==> src/rtl/rsv_station_pkg.sv <==
// Shared core types: tag/opcode widths, null tag and reservation entry layout.
// Also used by the register file unit.
package rsv_station_pkg;

   localparam int TAG_W_DFLT = 4;
   localparam int OPC_W_DFLT = 8;
   localparam int DATA_W     = 32;
   localparam int AGE_W      = 4;

   localparam logic [TAG_W_DFLT-1:0] NULL_TAG = '0;

   typedef struct packed {
      logic                  rdy;
      logic [TAG_W_DFLT-1:0] tag;
      logic [DATA_W-1:0]     data;
   } rs_opnd_t;

   typedef struct packed {
      logic                  vld;
      logic [OPC_W_DFLT-1:0] opc;
      logic [TAG_W_DFLT-1:0] dst_tag;
      rs_opnd_t              rs1;
      rs_opnd_t              rs2;
   } rs_entry_t;

endpackage

==> src/rtl/rsv_station_select.sv <==
// rsv_select: eligible vector in, one-hot grant out.
// RSV_STATION_AGE_EN picks the oldest eligible entry, else the lowest index.
module rsv_select
   import rsv_station_pkg::*;
#(
   parameter int DEPTH = 4
) (
   input  logic [DEPTH-1:0]            elig,
`ifdef RSV_STATION_AGE_EN
   input  logic [DEPTH-1:0][AGE_W-1:0] age,
`endif
   output logic [DEPTH-1:0]            gnt
);

`ifdef RSV_STATION_AGE_EN
   // Ranks are unique among valid entries; the index tiebreak keeps it one-hot.
   always_comb begin
      gnt = '0;
      for (int i = 0; i < DEPTH; i++) begin
         gnt[i] = elig[i];
         for (int j = 0; j < DEPTH; j++) begin
            if (j != i && elig[j] &&
                (age[j] < age[i] || (age[j] == age[i] && j < i)))
               gnt[i] = 1'b0;
         end
      end
   end
`else
   always_comb begin
      gnt = elig & (~elig + DEPTH'(1));
   end
`endif

endmodule

==> src/rtl/rsv_station.sv <==
// Reservation station: CDB wakeup, one issue per cycle to the functional unit.
// Define RSV_STATION_AGE_EN for oldest-first selection.
module rsv_station
   import rsv_station_pkg::*;
#(
   parameter int TAG_W = TAG_W_DFLT,
   parameter int DEPTH = 4,
   parameter int OPC_W = OPC_W_DFLT
) (
   input  logic              clk,
   input  logic              rst,
   input  logic              flush,
   input  logic              dsp_vld,
   output logic              dsp_rdy,
   input  logic [OPC_W-1:0]  dsp_opc,
   input  logic [TAG_W-1:0]  dsp_dst_tag,
   input  logic              dsp_rs1_busy,
   input  logic [TAG_W-1:0]  dsp_rs1_tag,
   input  logic [31:0]       dsp_rs1_data,
   input  logic              dsp_rs2_busy,
   input  logic [TAG_W-1:0]  dsp_rs2_tag,
   input  logic [31:0]       dsp_rs2_data,
   input  logic              cdb_wr,
   input  logic [TAG_W-1:0]  cdb_tag,
   input  logic [31:0]       cdb_wdata,
   output logic              iss_vld,
   input  logic              iss_rdy,
   output logic [OPC_W-1:0]  iss_opc,
   output logic [TAG_W-1:0]  iss_dst_tag,
   output logic [31:0]       iss_rs1_data,
   output logic [31:0]       iss_rs2_data
);

   rs_entry_t                 ent_q [DEPTH];
   rs_entry_t                 new_ent;
   rs_entry_t                 sel;
   logic [DEPTH-1:0]          vld;
   logic [DEPTH-1:0]          elig;
   logic [DEPTH-1:0]          free_oh;
   logic [DEPTH-1:0]          gnt;
   logic [TAG_W_DFLT-1:0]     cdb_tag_c;
   logic                      dsp_fire;
   logic                      iss_fire;

   assign cdb_tag_c = TAG_W_DFLT'(cdb_tag);

   always_comb begin
      vld  = '0;
      elig = '0;
      for (int i = 0; i < DEPTH; i++) begin
         vld[i]  = ent_q[i].vld;
         elig[i] = ent_q[i].vld & ent_q[i].rs1.rdy & ent_q[i].rs2.rdy;
      end
   end

   // Lowest clear bit of the registered valid vector.
   assign free_oh  = ~vld & (vld + DEPTH'(1));
   assign dsp_rdy  = ~&vld;
   assign dsp_fire = dsp_vld & dsp_rdy & ~flush;
   assign iss_vld  = |gnt;
   assign iss_fire = iss_vld & iss_rdy & ~flush;

`ifdef RSV_STATION_AGE_EN
   logic [DEPTH-1:0][AGE_W-1:0] age_q;
   logic [AGE_W-1:0]            n_vld;
   logic [AGE_W-1:0]            gnt_age;
   logic [AGE_W-1:0]            new_age;

   always_comb begin
      n_vld   = '0;
      gnt_age = '0;
      for (int i = 0; i < DEPTH; i++) begin
         n_vld = n_vld + AGE_W'(ent_q[i].vld);
         if (gnt[i])
            gnt_age = age_q[i];
      end
      new_age = n_vld - AGE_W'(iss_fire);
   end

   // Rank = number of live entries dispatched earlier.
   always_ff @(posedge clk) begin
      if (rst || flush) begin
         age_q <= '0;
      end else begin
         for (int i = 0; i < DEPTH; i++) begin
            if (iss_fire && ent_q[i].vld && age_q[i] > gnt_age)
               age_q[i] <= age_q[i] - AGE_W'(1);
            if (dsp_fire && free_oh[i])
               age_q[i] <= new_age;
         end
      end
   end
`endif

   rsv_select #(
      .DEPTH(DEPTH)
   ) u_sel (
      .elig(elig),
`ifdef RSV_STATION_AGE_EN
      .age (age_q),
`endif
      .gnt (gnt)
   );

   always_comb begin
      new_ent          = '0;
      new_ent.vld      = 1'b1;
      new_ent.opc      = OPC_W_DFLT'(dsp_opc);
      new_ent.dst_tag  = TAG_W_DFLT'(dsp_dst_tag);
      new_ent.rs1.rdy  = ~dsp_rs1_busy;
      new_ent.rs1.tag  = dsp_rs1_busy ? TAG_W_DFLT'(dsp_rs1_tag) : NULL_TAG;
      new_ent.rs1.data = dsp_rs1_data;
      new_ent.rs2.rdy  = ~dsp_rs2_busy;
      new_ent.rs2.tag  = dsp_rs2_busy ? TAG_W_DFLT'(dsp_rs2_tag) : NULL_TAG;
      new_ent.rs2.data = dsp_rs2_data;
   end

   always_comb begin
      sel = '0;
      for (int i = 0; i < DEPTH; i++) begin
         if (gnt[i])
            sel = ent_q[i];
      end
   end

   assign iss_opc      = OPC_W'(sel.opc);
   assign iss_dst_tag  = TAG_W'(sel.dst_tag);
   assign iss_rs1_data = sel.rs1.data;
   assign iss_rs2_data = sel.rs2.data;

   always_ff @(posedge clk) begin
      if (rst) begin
         for (int i = 0; i < DEPTH; i++)
            ent_q[i] <= '0;
      end else if (flush) begin
         for (int i = 0; i < DEPTH; i++)
            ent_q[i].vld <= 1'b0;
      end else begin
         for (int i = 0; i < DEPTH; i++) begin
            if (cdb_wr && ent_q[i].vld && !ent_q[i].rs1.rdy &&
                ent_q[i].rs1.tag == cdb_tag_c) begin
               ent_q[i].rs1.rdy  <= 1'b1;
               ent_q[i].rs1.tag  <= NULL_TAG;
               ent_q[i].rs1.data <= cdb_wdata;
            end
            if (cdb_wr && ent_q[i].vld && !ent_q[i].rs2.rdy &&
                ent_q[i].rs2.tag == cdb_tag_c) begin
               ent_q[i].rs2.rdy  <= 1'b1;
               ent_q[i].rs2.tag  <= NULL_TAG;
               ent_q[i].rs2.data <= cdb_wdata;
            end
            if (iss_fire && gnt[i])
               ent_q[i].vld <= 1'b0;
            if (dsp_fire && free_oh[i])
               ent_q[i] <= new_ent;
         end
      end
   end

endmodule
==> config.mk <==
export PLATFORM = ihp-sg13g2
export DESIGN_NAME = rsv_station
export DESIGN_NICKNAME = d
export VERILOG_FILES = /design/src/rtl/rsv_station_pkg.sv /design/src/rtl/rsv_station_select.sv /design/src/rtl/rsv_station.sv
export SDC_FILE = /design/constraint.sdc
export NUM_CORES = 1
export LEC_CHECK = 0
export ABC_CLOCK_PERIOD_IN_PS = 2800
export BUFFER_PORTS_ARGS = -buffer_cell sg13g2_buf_2
export CAP_MARGIN = 30
export CORE_MARGIN = 20
export CORE_UTILIZATION = 35
export CTS_CLUSTER_DIAMETER = 50
export CTS_CLUSTER_SIZE = 6
export DETAILED_ROUTE_END_ITERATION = 16
export GPL_TIMING_DRIVEN = 0
export HOLD_SLACK_MARGIN = 0.06
export REMOVE_ABC_BUFFERS = 1
export SETUP_SLACK_MARGIN = 0.5
export SYNTH_ARGS = -nofsm -noshare
export SYNTH_HDL_FRONTEND = slang
export SYNTH_SLANG_ARGS = --single-unit
==> constraint.sdc <==
create_clock -name clk -period 2.8 [get_ports clk]
set_input_delay 0.28 -clock clk [delete_from_list [all_inputs] [get_ports clk]]
set_output_delay 0.28 -clock clk [all_outputs]
set_load 0.03 [all_outputs]
==> results.py, run 1 <==
metrics = {
    "layout": {
        "final_cell_mix": "mux2_1 (352), tiehi (348), dfrbpq_1 (346)",
        "num_antenna_cells": 0,
        "post-route-util_pct": 44.9,
        "largestRegisters": "ent_q (348)",
        "largest_reg_flops": 348,
        "layout_commonest_cell": "mux2_1",
        "seq_area_mm2": 0.0171,
        "multi_input_area_mm2": 0.0170,
        "final_nets": 2994,
        "regMostFlops": "ent_q",
        "design_area_mm2": 0.0467,
        "final_layout_size_suffix_gt1_share_pct": 15.0,
        "syn2layout_area_growth_pct": 27.1,
        "nFillCells": 6160,
    },
    "routing": {
        "viasPerCell": 6.17,
        "num_vias": 17960,
        "post_drt_wl_per_cell_um": 37.1,
        "drc": 0,
        "routed_wl_um": 108000,
        "ant_nets": 0,
        "drtIter0Drc": 1285,
        "drtPass1Iterations": 5,
    },
    "power_and_ir_drop": {
        "seqPwrFrac_pct": 46.5,
        "intPower_mw": 12.4,
        "power_switching_mw": 2.61,
        "leakagePower_nw": 3910,
        "p_clk_share_pct": 48.8,
        "power.total_mw": 15.0,
        "power.share.switching_pct": 17.4,
        "peakVddDrop_mv": 4.56,
        "p_per_area_mw_per_mm2": 322,
        "pwr-share-comb_pct": 4.7,
    },
    "setup_path": {
        "critPathTopFamily": "buffers and inverters",
        "critical_path_arrival_ns": 2.50,
        "crit_path_frequent_cell": "buf_1",
        "worst_path_largest_cell_delay_ns": 0.28,
        "cp_cell_sequence": "buf_2 -> buf_2 -> buf_1 -> buf_1 -> nor2_2 -> and2_1 -> buf_1 -> buf_1 -> buf_1 -> buf_1 -> nand2_1 -> a21oi_1 -> mux2_1",
        "critPathRequiredTime_ns": 3.02,
        "cp_num_buf_inv": 8,
        "cpMaxStageDelayCell": "buf_1",
        "startpoint_type": "input pin",
        "crit_type": "in -> reg",
        "critPathMaxFanout": 8,
        "endpoint_kind": "flop",
    },
    "status": {
        "status": "finished, violations left",
        "violations": "max-fanout violations",
    },
    "synth": {
        "ys_ff_latch": 348,
        "synth_cell_types": 35,
        "netlist_area_mm2": 0.0368,
        "synthFlopType": "dfrbpq_1",
        "netlist_instances": 2130,
        "yosysWarnings": 1,
        "synth-seq-area-share_pct": 46.3,
        "syn_avg_cell_area_um2": 17.3,
    },
    "die": {
        "coreArea_mm2": 0.104,
        "nWellTaps": 0,
        "start_util_pct": 35.3,
        "die_h_um": 364,
        "fp.dieW_um": 364,
        "ios": 206,
        "rows": 85,
        "die-area_mm2": 0.133,
    },
    "place": {
        "pre_cts_ws_ns": -0.269,
        "place_area_mm2": 0.0404,
        "dp_hpwl_um": 81400,
        "port_buffers": 205,
        "gp_congestion": 0.510,
    },
    "timing": {
        "worstMarginPinSlew_ns": 0.379,
        "drv_fanout": 1,
        "drv_slew": 0,
        "fin_skew_ns": 0.0469,
        "hold_viol": 0,
        "fmax_mhz": 440,
        "maxSlewHeadroom_pct": 84.9,
        "period_needed_ns": 2.27,
        "rsz0062_at_grt": "true",
        "finalCritPeriodShare_pct": 81.2,
        "setup_viol_count_final": 0,
        "fin_ws_ns": 0.525,
    },
    "hold_path": {
        "hold_class": "in -> reg",
    },
    "global_route": {
        "grt_pass1_vias": 18007,
        "antenna_found_initial": 0,
        "grt_pass1_wl_um": 153000,
        "grt-ovfl-total": 0,
        "grt_max_degree": 17,
        "grt.total_usage_pct": 10.5,
    },
    "clocking": {
        "clk_pin_slew_ns": 0.02,
        "cts_made_buffers": 88,
        "cts_buffer_depth": 3,
        "cts.sinks": 348,
        "htree_levels": 4,
        "cts_root_buffer": "buf_16",
        "insertion_delay_ns": 0.36,
        "cts_tree": "done",
    },
    "run": {
        "cap_violations": 0,
    },
}
-- cells by family after synthesis --
family,after synthesis,synth area share [%]
AO/OA/AOI/OAI,269,7.88
XOR/XNOR,32,1.26
buffers and inverters,234,7.40
flip-flops,348,46.3
multiplexers,352,17.4
other,1,0.0197
AND/OR/NAND/NOR,894,19.7
-- metrics by stage --
step                      instances  hold slack, ns  setup TNS [ns]
after floorplan                2246           0.270         -154.05
after global placement         2451           0.279        -1703.69
after detailed placement       2713           0.286          -15.90
after CTS                      2853          0.0637               0
after global routing           2910          0.0727               0
final                          2910           0.131               0
-- layer usage --
layer	routed length, um	track usage, %
Metal2	54300	25.3
Metal3	48100	16.8
Metal4	5380	0.517
Metal5	271	0
-- Yosys cell counts, drive strengths merged, types with 3 or more instances --
| cell type | n | area (um^2) |
|---|---|---|
| nor4 | 7 | 120 |
| mux2 | 352 | 6390 |
| inv | 3 | 16.3 |
| xor2 | 20 | 290 |
| nand2 | 289 | 2100 |
| nor2 | 258 | 1880 |
| nor2b | 129 | 1170 |
| a21o | 10 | 127 |
| xnor2 | 12 | 174 |
| a221oi | 76 | 1100 |
| nor3 | 94 | 853 |
| buf | 231 | 2710 |
| nand3 | 82 | 744 |
| a21oi | 40 | 368 |
| nand4 | 21 | 229 |
| and3 | 3 | 38.1 |
| o21ai | 141 | 1280 |
| dfrbpq | 348 | 17000 |
-- area by class of cell --
class                   count  area share, %
flip-flops and latches    348           36.5
multi-input cells        1547           36.4
clock inverters            31          0.474
clock buffers             103           9.72
tie cells                 348           5.40
repair buffers            530           11.5
inverters                   3         0.0349
-- timing repair --
action | CTS | global route
setup buffers | 6 | 0
resized for setup | 124 | 35
hold endpoints to repair | 0 | 105
hold buffers | 0 | 57
endpoints found under the setup margin | 230 | 170
pin swaps | 12 | 13
-- final timing paths --
kind	from	to	slack, ns	cells past startpoint
hold reg to reg	ent_q[3][76]$_SDFFCE_PN0P_	ent_q[3][76]$_SDFFCE_PN0P_	0.29	2
setup / recovery	rst	ent_q[0][8]$_SDFFCE_PN0P_	0.53	13
setup reg to reg	ent_q[1][86]$_SDFFCE_PN0P_	ent_q[1][8]$_SDFFCE_PN0P_	0.79	10
hold / removal	iss_rdy	ent_q[0][86]$_SDFFCE_PN0P_	0.13	2
-- power by group through the flow --
stage	logic, mW	clock network [mW]	registers, mW
after floorplan	0.308	0	7.02
after global placement	0.615	0	7.03
after detailed placement	0.628	0	7.04
after CTS	0.635	7.36	6.99
after global routing	0.772	7.60	7.00
final	0.702	7.34	7.00
(Power assumes the default switching activity.)
==> run 2, diff against run 1 <==
--- a/config.mk
+++ b/config.mk
@@ -5,7 +5,7 @@
 export SDC_FILE = /design/constraint.sdc
 export NUM_CORES = 1
 export LEC_CHECK = 0
-export ABC_CLOCK_PERIOD_IN_PS = 2800
+export ABC_CLOCK_PERIOD_IN_PS = 2200
 export BUFFER_PORTS_ARGS = -buffer_cell sg13g2_buf_2
 export CAP_MARGIN = 30
 export CORE_MARGIN = 20
==> constraint.sdc (replaced) <==
create_clock -name clk -period 2.2 [get_ports clk]
set_input_delay 0.22 -clock clk [delete_from_list [all_inputs] [get_ports clk]]
set_output_delay 0.22 -clock clk [all_outputs]
set_load 0.03 [all_outputs]
==> results.py, run 2 (synthesis gave the netlist of run 1 again) <==
metrics = {
    "timing": {
        "rsz0062_at_grt": "true",
        "worstMarginPinSlew_ns": 0.365,
        "fmax_mhz": 487,
        "hold_viol": 0,
        "fin_ws_ns": 0.146,
        "finalCritPeriodShare_pct": 93.3,
        "drv_slew": 0,
        "hold_ws_ns": 0.112,
        "maxSlewHeadroom_pct": 85.5,
        "tns_ns": 0,
        "setup_viol_count_final": 0,
        "fin_skew_ns": 0.0577,
        "drv_fanout": 1,
        "period_needed_ns": 2.05,
    },
    "die": {
        "rows": 85,
        "fp.dieW_um": 364,
        "die-area_mm2": 0.133,
        "ios": 206,
        "coreArea_mm2": 0.104,
        "die_h_um": 364,
        "start_util_pct": 35.3,
        "nWellTaps": 0,
    },
    "global_route": {
        "grt_pass1_wl_um": 157000,
        "grt_max_degree": 17,
        "antenna_found_initial": 0,
        "grt.total_usage_pct": 10.7,
        "grt_pass1_vias": 18660,
        "grt-ovfl-total": 0,
    },
    "power_and_ir_drop": {
        "pwr-share-comb_pct": 5.1,
        "seqPwrFrac_pct": 46.3,
        "p_clk_share_pct": 48.6,
        "power.share.switching_pct": 17.5,
        "power_switching_mw": 3.37,
        "p_per_area_mw_per_mm2": 390,
        "intPower_mw": 15.9,
        "power.total_mw": 19.2,
        "leakagePower_nw": 3820,
        "peakVddDrop_mv": 6.64,
    },
    "layout": {
        "regMostFlops": "ent_q",
        "design_area_mm2": 0.0494,
        "post-route-util_pct": 47.4,
        "final_nets": 3085,
        "final_cell_mix": "mux2_1 (352), tiehi (348), dfrbpq_1 (344)",
        "layout_commonest_cell": "mux2_1",
        "num_antenna_cells": 0,
        "nFillCells": 5944,
        "largestRegisters": "ent_q (348)",
        "syn2layout_area_growth_pct": 34.2,
        "fin_cells": 3001,
        "final_layout_size_suffix_gt1_share_pct": 19.8,
        "largest_reg_flops": 348,
    },
    "setup_path": {
        "worst_path_largest_cell_delay_ns": 0.19,
        "cpMaxStageDelayCell": "dfrbpq_2",
        "r2r_slack_ns": 0.18,
        "cp_num_buf_inv": 8,
        "critPathRequiredTime_ns": 1.98,
        "critPathTopFamily": "buffers and inverters",
        "r2r_cells": 17,
        "r2r-start": "ent_q[0][86]$_SDFFCE_PN0P_",
        "startpoint": "ent_q[0][86]$_SDFFCE_PN0P_",
        "crit_type": "reg -> out",
        "endpoint_kind": "output pin",
        "critical_path_arrival_ns": 1.83,
        "critPathMaxFanout": 5,
        "crit_end": "iss_rs1_data[12]",
        "cp_cell_sequence": "buf_8 -> and3_2 -> buf_8 -> buf_16 -> buf_16 -> nor4_2 -> buf_8 -> buf_16 -> buf_4 -> nand2_1 -> o21ai_1 -> buf_2",
        "r2r_end": "ent_q[1][82]$_DFFE_PP_",
        "path_depth": 12,
        "startpoint_type": "flop",
    },
    "place": {
        "dp_cells": 2713,
        "dp_hpwl_um": 81400,
        "place_area_mm2": 0.0404,
        "port_buffers": 205,
        "gp_congestion": 0.510,
        "pre_cts_ws_ns": -0.809,
    },
    "clocking": {
        "cts_buffer_depth": 3,
        "htree_levels": 4,
        "cts.sinks": 348,
        "insertion_delay_ns": 0.37,
        "cts_root_buffer": "buf_16",
        "clk_pin_slew_ns": 0.02,
        "cts_tree": "done",
        "cts_made_buffers": 88,
    },
    "routing": {
        "drtIter0Drc": 1338,
        "num_vias": 18513,
        "ant_nets": 0,
        "drtPass1Iterations": 5,
        "drc": 0,
        "routed_wl_um": 111000,
        "post_drt_wl_per_cell_um": 37.1,
        "viasPerCell": 6.17,
    },
    "status": {
        "violations": "max-fanout violations",
        "status": "finished, violations left",
    },
    "run": {
        "cap_violations": 0,
    },
    "hold_path": {
        "hold_class": "in -> reg",
    },
}
run 2: worst min path at each step:
stage | from | to | slack (ns) | cells past startpoint
global route | dsp_rs1_busy | ent_q[3][73]$_SDFFCE_PN0P_ | 0.08 | 2
CTS | dsp_rs1_data[3] | ent_q[3][40]$_SDFFCE_PN0P_ | 0.06 | 2
global placement | ent_q[1][71]$_SDFFCE_PN0P_ | ent_q[1][71]$_SDFFCE_PN0P_ | 0.28 | 2
detailed placement | ent_q[0][33]$_SDFFCE_PN0P_ | ent_q[0][33]$_SDFFCE_PN0P_ | 0.29 | 2
finish | dsp_rs1_data[22] | ent_q[0][59]$_SDFFCE_PN0P_ | 0.11 | 3
floorplan | ent_q[0][32]$_SDFFCE_PN0P_ | ent_q[0][32]$_SDFFCE_PN0P_ | 0.27 | 2
run 2: layout make-up:
class / count / area (um^2) / share of cell area [%]
clock buffer: 103 / 4540 / 9.20
clock inverter: 31 / 221 / 0.448
inverter: 3 / 16.3 / 0.0331
multi-input combinational: 1547 / 17300 / 35.0
sequential: 348 / 17100 / 34.6
tie: 348 / 2530 / 5.12
timing repair buffer: 621 / 7710 / 15.6
run 2: power by group through the flow:
| stage | combinational (mW) | clock, mW | sequential, mW |
|---|---|---|---|
| floorplan | 0.391 | 0 | 8.94 |
| global placement | 0.783 | 0 | 8.95 |
| detailed placement | 0.799 | 0 | 8.96 |
| CTS | 0.904 | 9.37 | 8.90 |
| global route | 1.07 | 9.68 | 8.91 |
| finish | 0.979 | 9.36 | 8.90 |
run 2: metal layers:
layer	global-route usage (%)	vias up	wire, um
Metal3	17.0	826	48800
Metal1	-	8952	-
Metal2	25.7	8723	55000
Metal4	1.01	12	7450
Metal5	0	-	112
run 2: worst min-delay path, cell delays in order:
cell	delay (ns)
buf_2	0.08
nand2_1	0.04
nand3_1	0.06
run 2: what timing repair did:
action	CTS	global route
gates cloned	0	0
setup buffers	56	12
hold endpoints to repair	122	88
resized for setup	348	89
endpoints found under the setup margin	396	238
pin swaps	40	16
hold buffers	56	30
==> run 3, diff against run 2 <==
--- a/config.mk
+++ b/config.mk
@@ -5,7 +5,7 @@
 export SDC_FILE = /design/constraint.sdc
 export NUM_CORES = 1
 export LEC_CHECK = 0
-export ABC_CLOCK_PERIOD_IN_PS = 2200
+export ABC_CLOCK_PERIOD_IN_PS = 2000
 export BUFFER_PORTS_ARGS = -buffer_cell sg13g2_buf_2
 export CAP_MARGIN = 30
 export CORE_MARGIN = 20
==> constraint.sdc (replaced) <==
create_clock -name clk -period 2 [get_ports clk]
set_input_delay 0.2 -clock clk [delete_from_list [all_inputs] [get_ports clk]]
set_output_delay 0.2 -clock clk [all_outputs]
set_load 0.03 [all_outputs]
==> results.py, run 3 (synthesis gave the netlist of run 1 again) <==
metrics = {
    "status": {
        "status": "finished, violations left",
        "violations": "max-fanout violations, negative setup slack",
    },
    "timing": {
        "finalCritPeriodShare_pct": 102,
        "fin_skew_ns": 0.0627,
        "hold_viol": 0,
        "maxSlewHeadroom_pct": 84.4,
        "period_needed_ns": 2.03,
        "hold_ws_ns": 0.110,
        "drv_fanout": 1,
        "fmax_mhz": 492,
        "drv_slew": 0,
        "setup_viol_count_final": 7,
        "worstMarginPinSlew_ns": 0.392,
        "rsz0062_at_grt": "true",
        "fin_ws_ns": -0.0344,
    },
    "place": {
        "place_area_mm2": 0.0404,
        "dp_hpwl_um": 81400,
        "port_buffers": 205,
        "gp_congestion": 0.510,
    },
    "layout": {
        "syn2layout_area_growth_pct": 44.3,
        "num_antenna_cells": 0,
        "final_nets": 3163,
        "largestRegisters": "ent_q (348)",
        "design_area_mm2": 0.0531,
        "nFillCells": 5594,
        "regMostFlops": "ent_q",
        "final_layout_size_suffix_gt1_share_pct": 24.6,
        "largest_reg_flops": 348,
        "final_cell_mix": "mux2_1 (352), tiehi (348), dfrbpq_1 (343)",
        "layout_commonest_cell": "mux2_1",
    },
    "hold_path": {
        "holdPathStages": 2,
        "min_from": "dsp_rs2_data[14]",
        "hold_class": "in -> reg",
        "whs_endpoint": "ent_q[3][14]$_SDFFCE_PN0P_",
    },
    "die": {
        "die-area_mm2": 0.133,
        "rows": 85,
        "ios": 206,
        "start_util_pct": 35.3,
        "die_h_um": 364,
        "fp.dieW_um": 364,
        "coreArea_mm2": 0.104,
        "nWellTaps": 0,
    },
    "power_and_ir_drop": {
        "p_clk_share_pct": 48.2,
        "pwr-share-comb_pct": 6.1,
        "power_switching_mw": 3.81,
        "intPower_mw": 17.6,
        "power.share.switching_pct": 17.8,
        "seqPwrFrac_pct": 45.7,
        "p_per_area_mw_per_mm2": 404,
        "peakVddDrop_mv": 16.2,
        "power.total_mw": 21.4,
        "leakagePower_nw": 3700,
    },
    "clocking": {
        "cts_tree": "done",
        "cts_made_buffers": 88,
        "htree_levels": 4,
        "cts.sinks": 348,
        "insertion_delay_ns": 0.37,
        "clk_pin_slew_ns": 0.02,
        "cts_root_buffer": "buf_16",
        "cts_buffer_depth": 3,
    },
    "setup_path": {
        "critPathRequiredTime_ns": 1.80,
        "r2r_slack_ns": 0.05,
        "startpoint_type": "flop",
        "critical_path_arrival_ns": 1.83,
        "crit_type": "reg -> out",
        "endpoint_kind": "output pin",
        "r2r_cells": 20,
        "critPathMaxFanout": 8,
        "r2r-start": "ent_q[0][86]$_SDFFCE_PN0P_",
        "r2r_end": "ent_q[1][84]$_DFFE_PP_",
    },
    "global_route": {
        "grt_max_degree": 17,
        "grt_pass1_wl_um": 159000,
        "antenna_found_initial": 0,
        "grt_pass1_vias": 18850,
        "grt.total_usage_pct": 10.8,
        "grt-ovfl-total": 0,
    },
    "routing": {
        "post_drt_wl_per_cell_um": 38.0,
        "drtPass1Iterations": 5,
        "drtIter0Drc": 1393,
        "drc": 0,
        "num_vias": 19076,
        "ant_nets": 0,
        "viasPerCell": 6.20,
        "routed_wl_um": 117000,
    },
    "run": {
        "cap_violations": 0,
    },
}
## run 3: changes by cell type in the layout (fill, tap and decap cells not counted), moves of 2 or more
| cell | change |
|---|---|
| nor2_2 | +38 |
| nor2_1 | -38 |
| nand2_2 | +10 |
| buf_1 | -16 |
| a21oi_1 | -2 |
| dlygate4sd3_1 | +12 |
| buf_4 | -14 |
| nor3_2 | +26 |
| nand2_1 | -10 |
| buf_2 | -9 |
| nor3_1 | -26 |
| a21oi_2 | +2 |
| buf_16 | +49 |
| buf_8 | +56 |
## run 3: worst max path at each step
stage                          startpoint                         end  slack [ns]  cells past startpoint
3_3_place_gp   ent_q[1][86]$_SDFFCE_PN0P_            iss_rs1_data[14]       -9.02                      5
2_1_floorplan  ent_q[1][86]$_SDFFCE_PN0P_              iss_dst_tag[0]       -2.72                      4
5_1_grt        ent_q[0][86]$_SDFFCE_PN0P_            iss_rs1_data[22]       -0.17                     12
6_report       ent_q[0][86]$_SDFFCE_PN0P_                  iss_opc[0]       -0.03                     12
4_1_cts        ent_q[0][86]$_SDFFCE_PN0P_            iss_rs1_data[14]       -0.04                     12
3_5_place_dp                          rst  ent_q[1][20]$_SDFFCE_PN0P_       -0.99                     14
## run 3: metal layers
layer | vias up | GRT usage [%] | wire (um) | share of wire (%)
Metal5 | - | 0 | 206 | 0.18
Metal4 | 27 | 0.776 | 8690 | 7.4
Metal3 | 897 | 17.2 | 50100 | 43
Metal1 | 9115 | - | - | -
Metal2 | 9037 | 26.3 | 58000 | 50
## run 3: worst max-delay path: stages (launching register included)
cell	delay [ns]
dfrbpq_2	0.19
buf_8	0.09
and3_2	0.13
buf_8	0.09
buf_16	0.07
buf_16	0.07
nor4_2	0.16
buf_8	0.17
buf_16	0.10
buf_16	0.08
nand2_2	0.04
o21ai_1	0.11
buf_2	0.19
## run 3: stage by stage
| stage | setup slack, ns | setup TNS [ns] | instances | util, % |
|---|---|---|---|---|
| final | -0.0344 | -0.119 | 3079 | 51.0 |
| after global routing | -0.174 | -9.07 | 3079 | 51.0 |
| after CTS | -0.0421 | -0.391 | 3002 | 47.8 |
| after detailed placement | -0.989 | -242.83 | 2713 | 38.8 |
| after global placement | -9.02 | -2009.85 | 2451 | 36.9 |
| after floorplan | -2.72 | -270.45 | 2246 | - |
## run 3: area by class of cell
type / count / area [um^2] / area share [%]
multi-input cells: 1547 / 17700 / 33.3
flip-flops and latches: 348 / 17100 / 32.1
repair buffers: 699 / 11100 / 20.8
clock buffers: 103 / 4540 / 8.55
tie cells: 348 / 2530 / 4.76
clock inverters: 31 / 221 / 0.417
inverters: 3 / 18.1 / 0.0342
## run 3: repair_timing
action,4_1_cts,5_1_grt
resized for setup,476,312
hold endpoints to repair,195,93
setup buffers,74,60
hold buffers,81,17
endpoints found under the setup margin,416,267
pin swaps,42,58
## run 3: power by group through the flow
stage          clock, mW  sequential (mW)  combinational, mW
6_report            10.3             9.80               1.31
5_1_grt             10.7             9.81               1.41
4_1_cts             10.3             9.79               1.08
3_5_place_dp           0             9.86              0.879
3_3_place_gp           0             9.85              0.861
2_1_floorplan          0             9.83              0.431
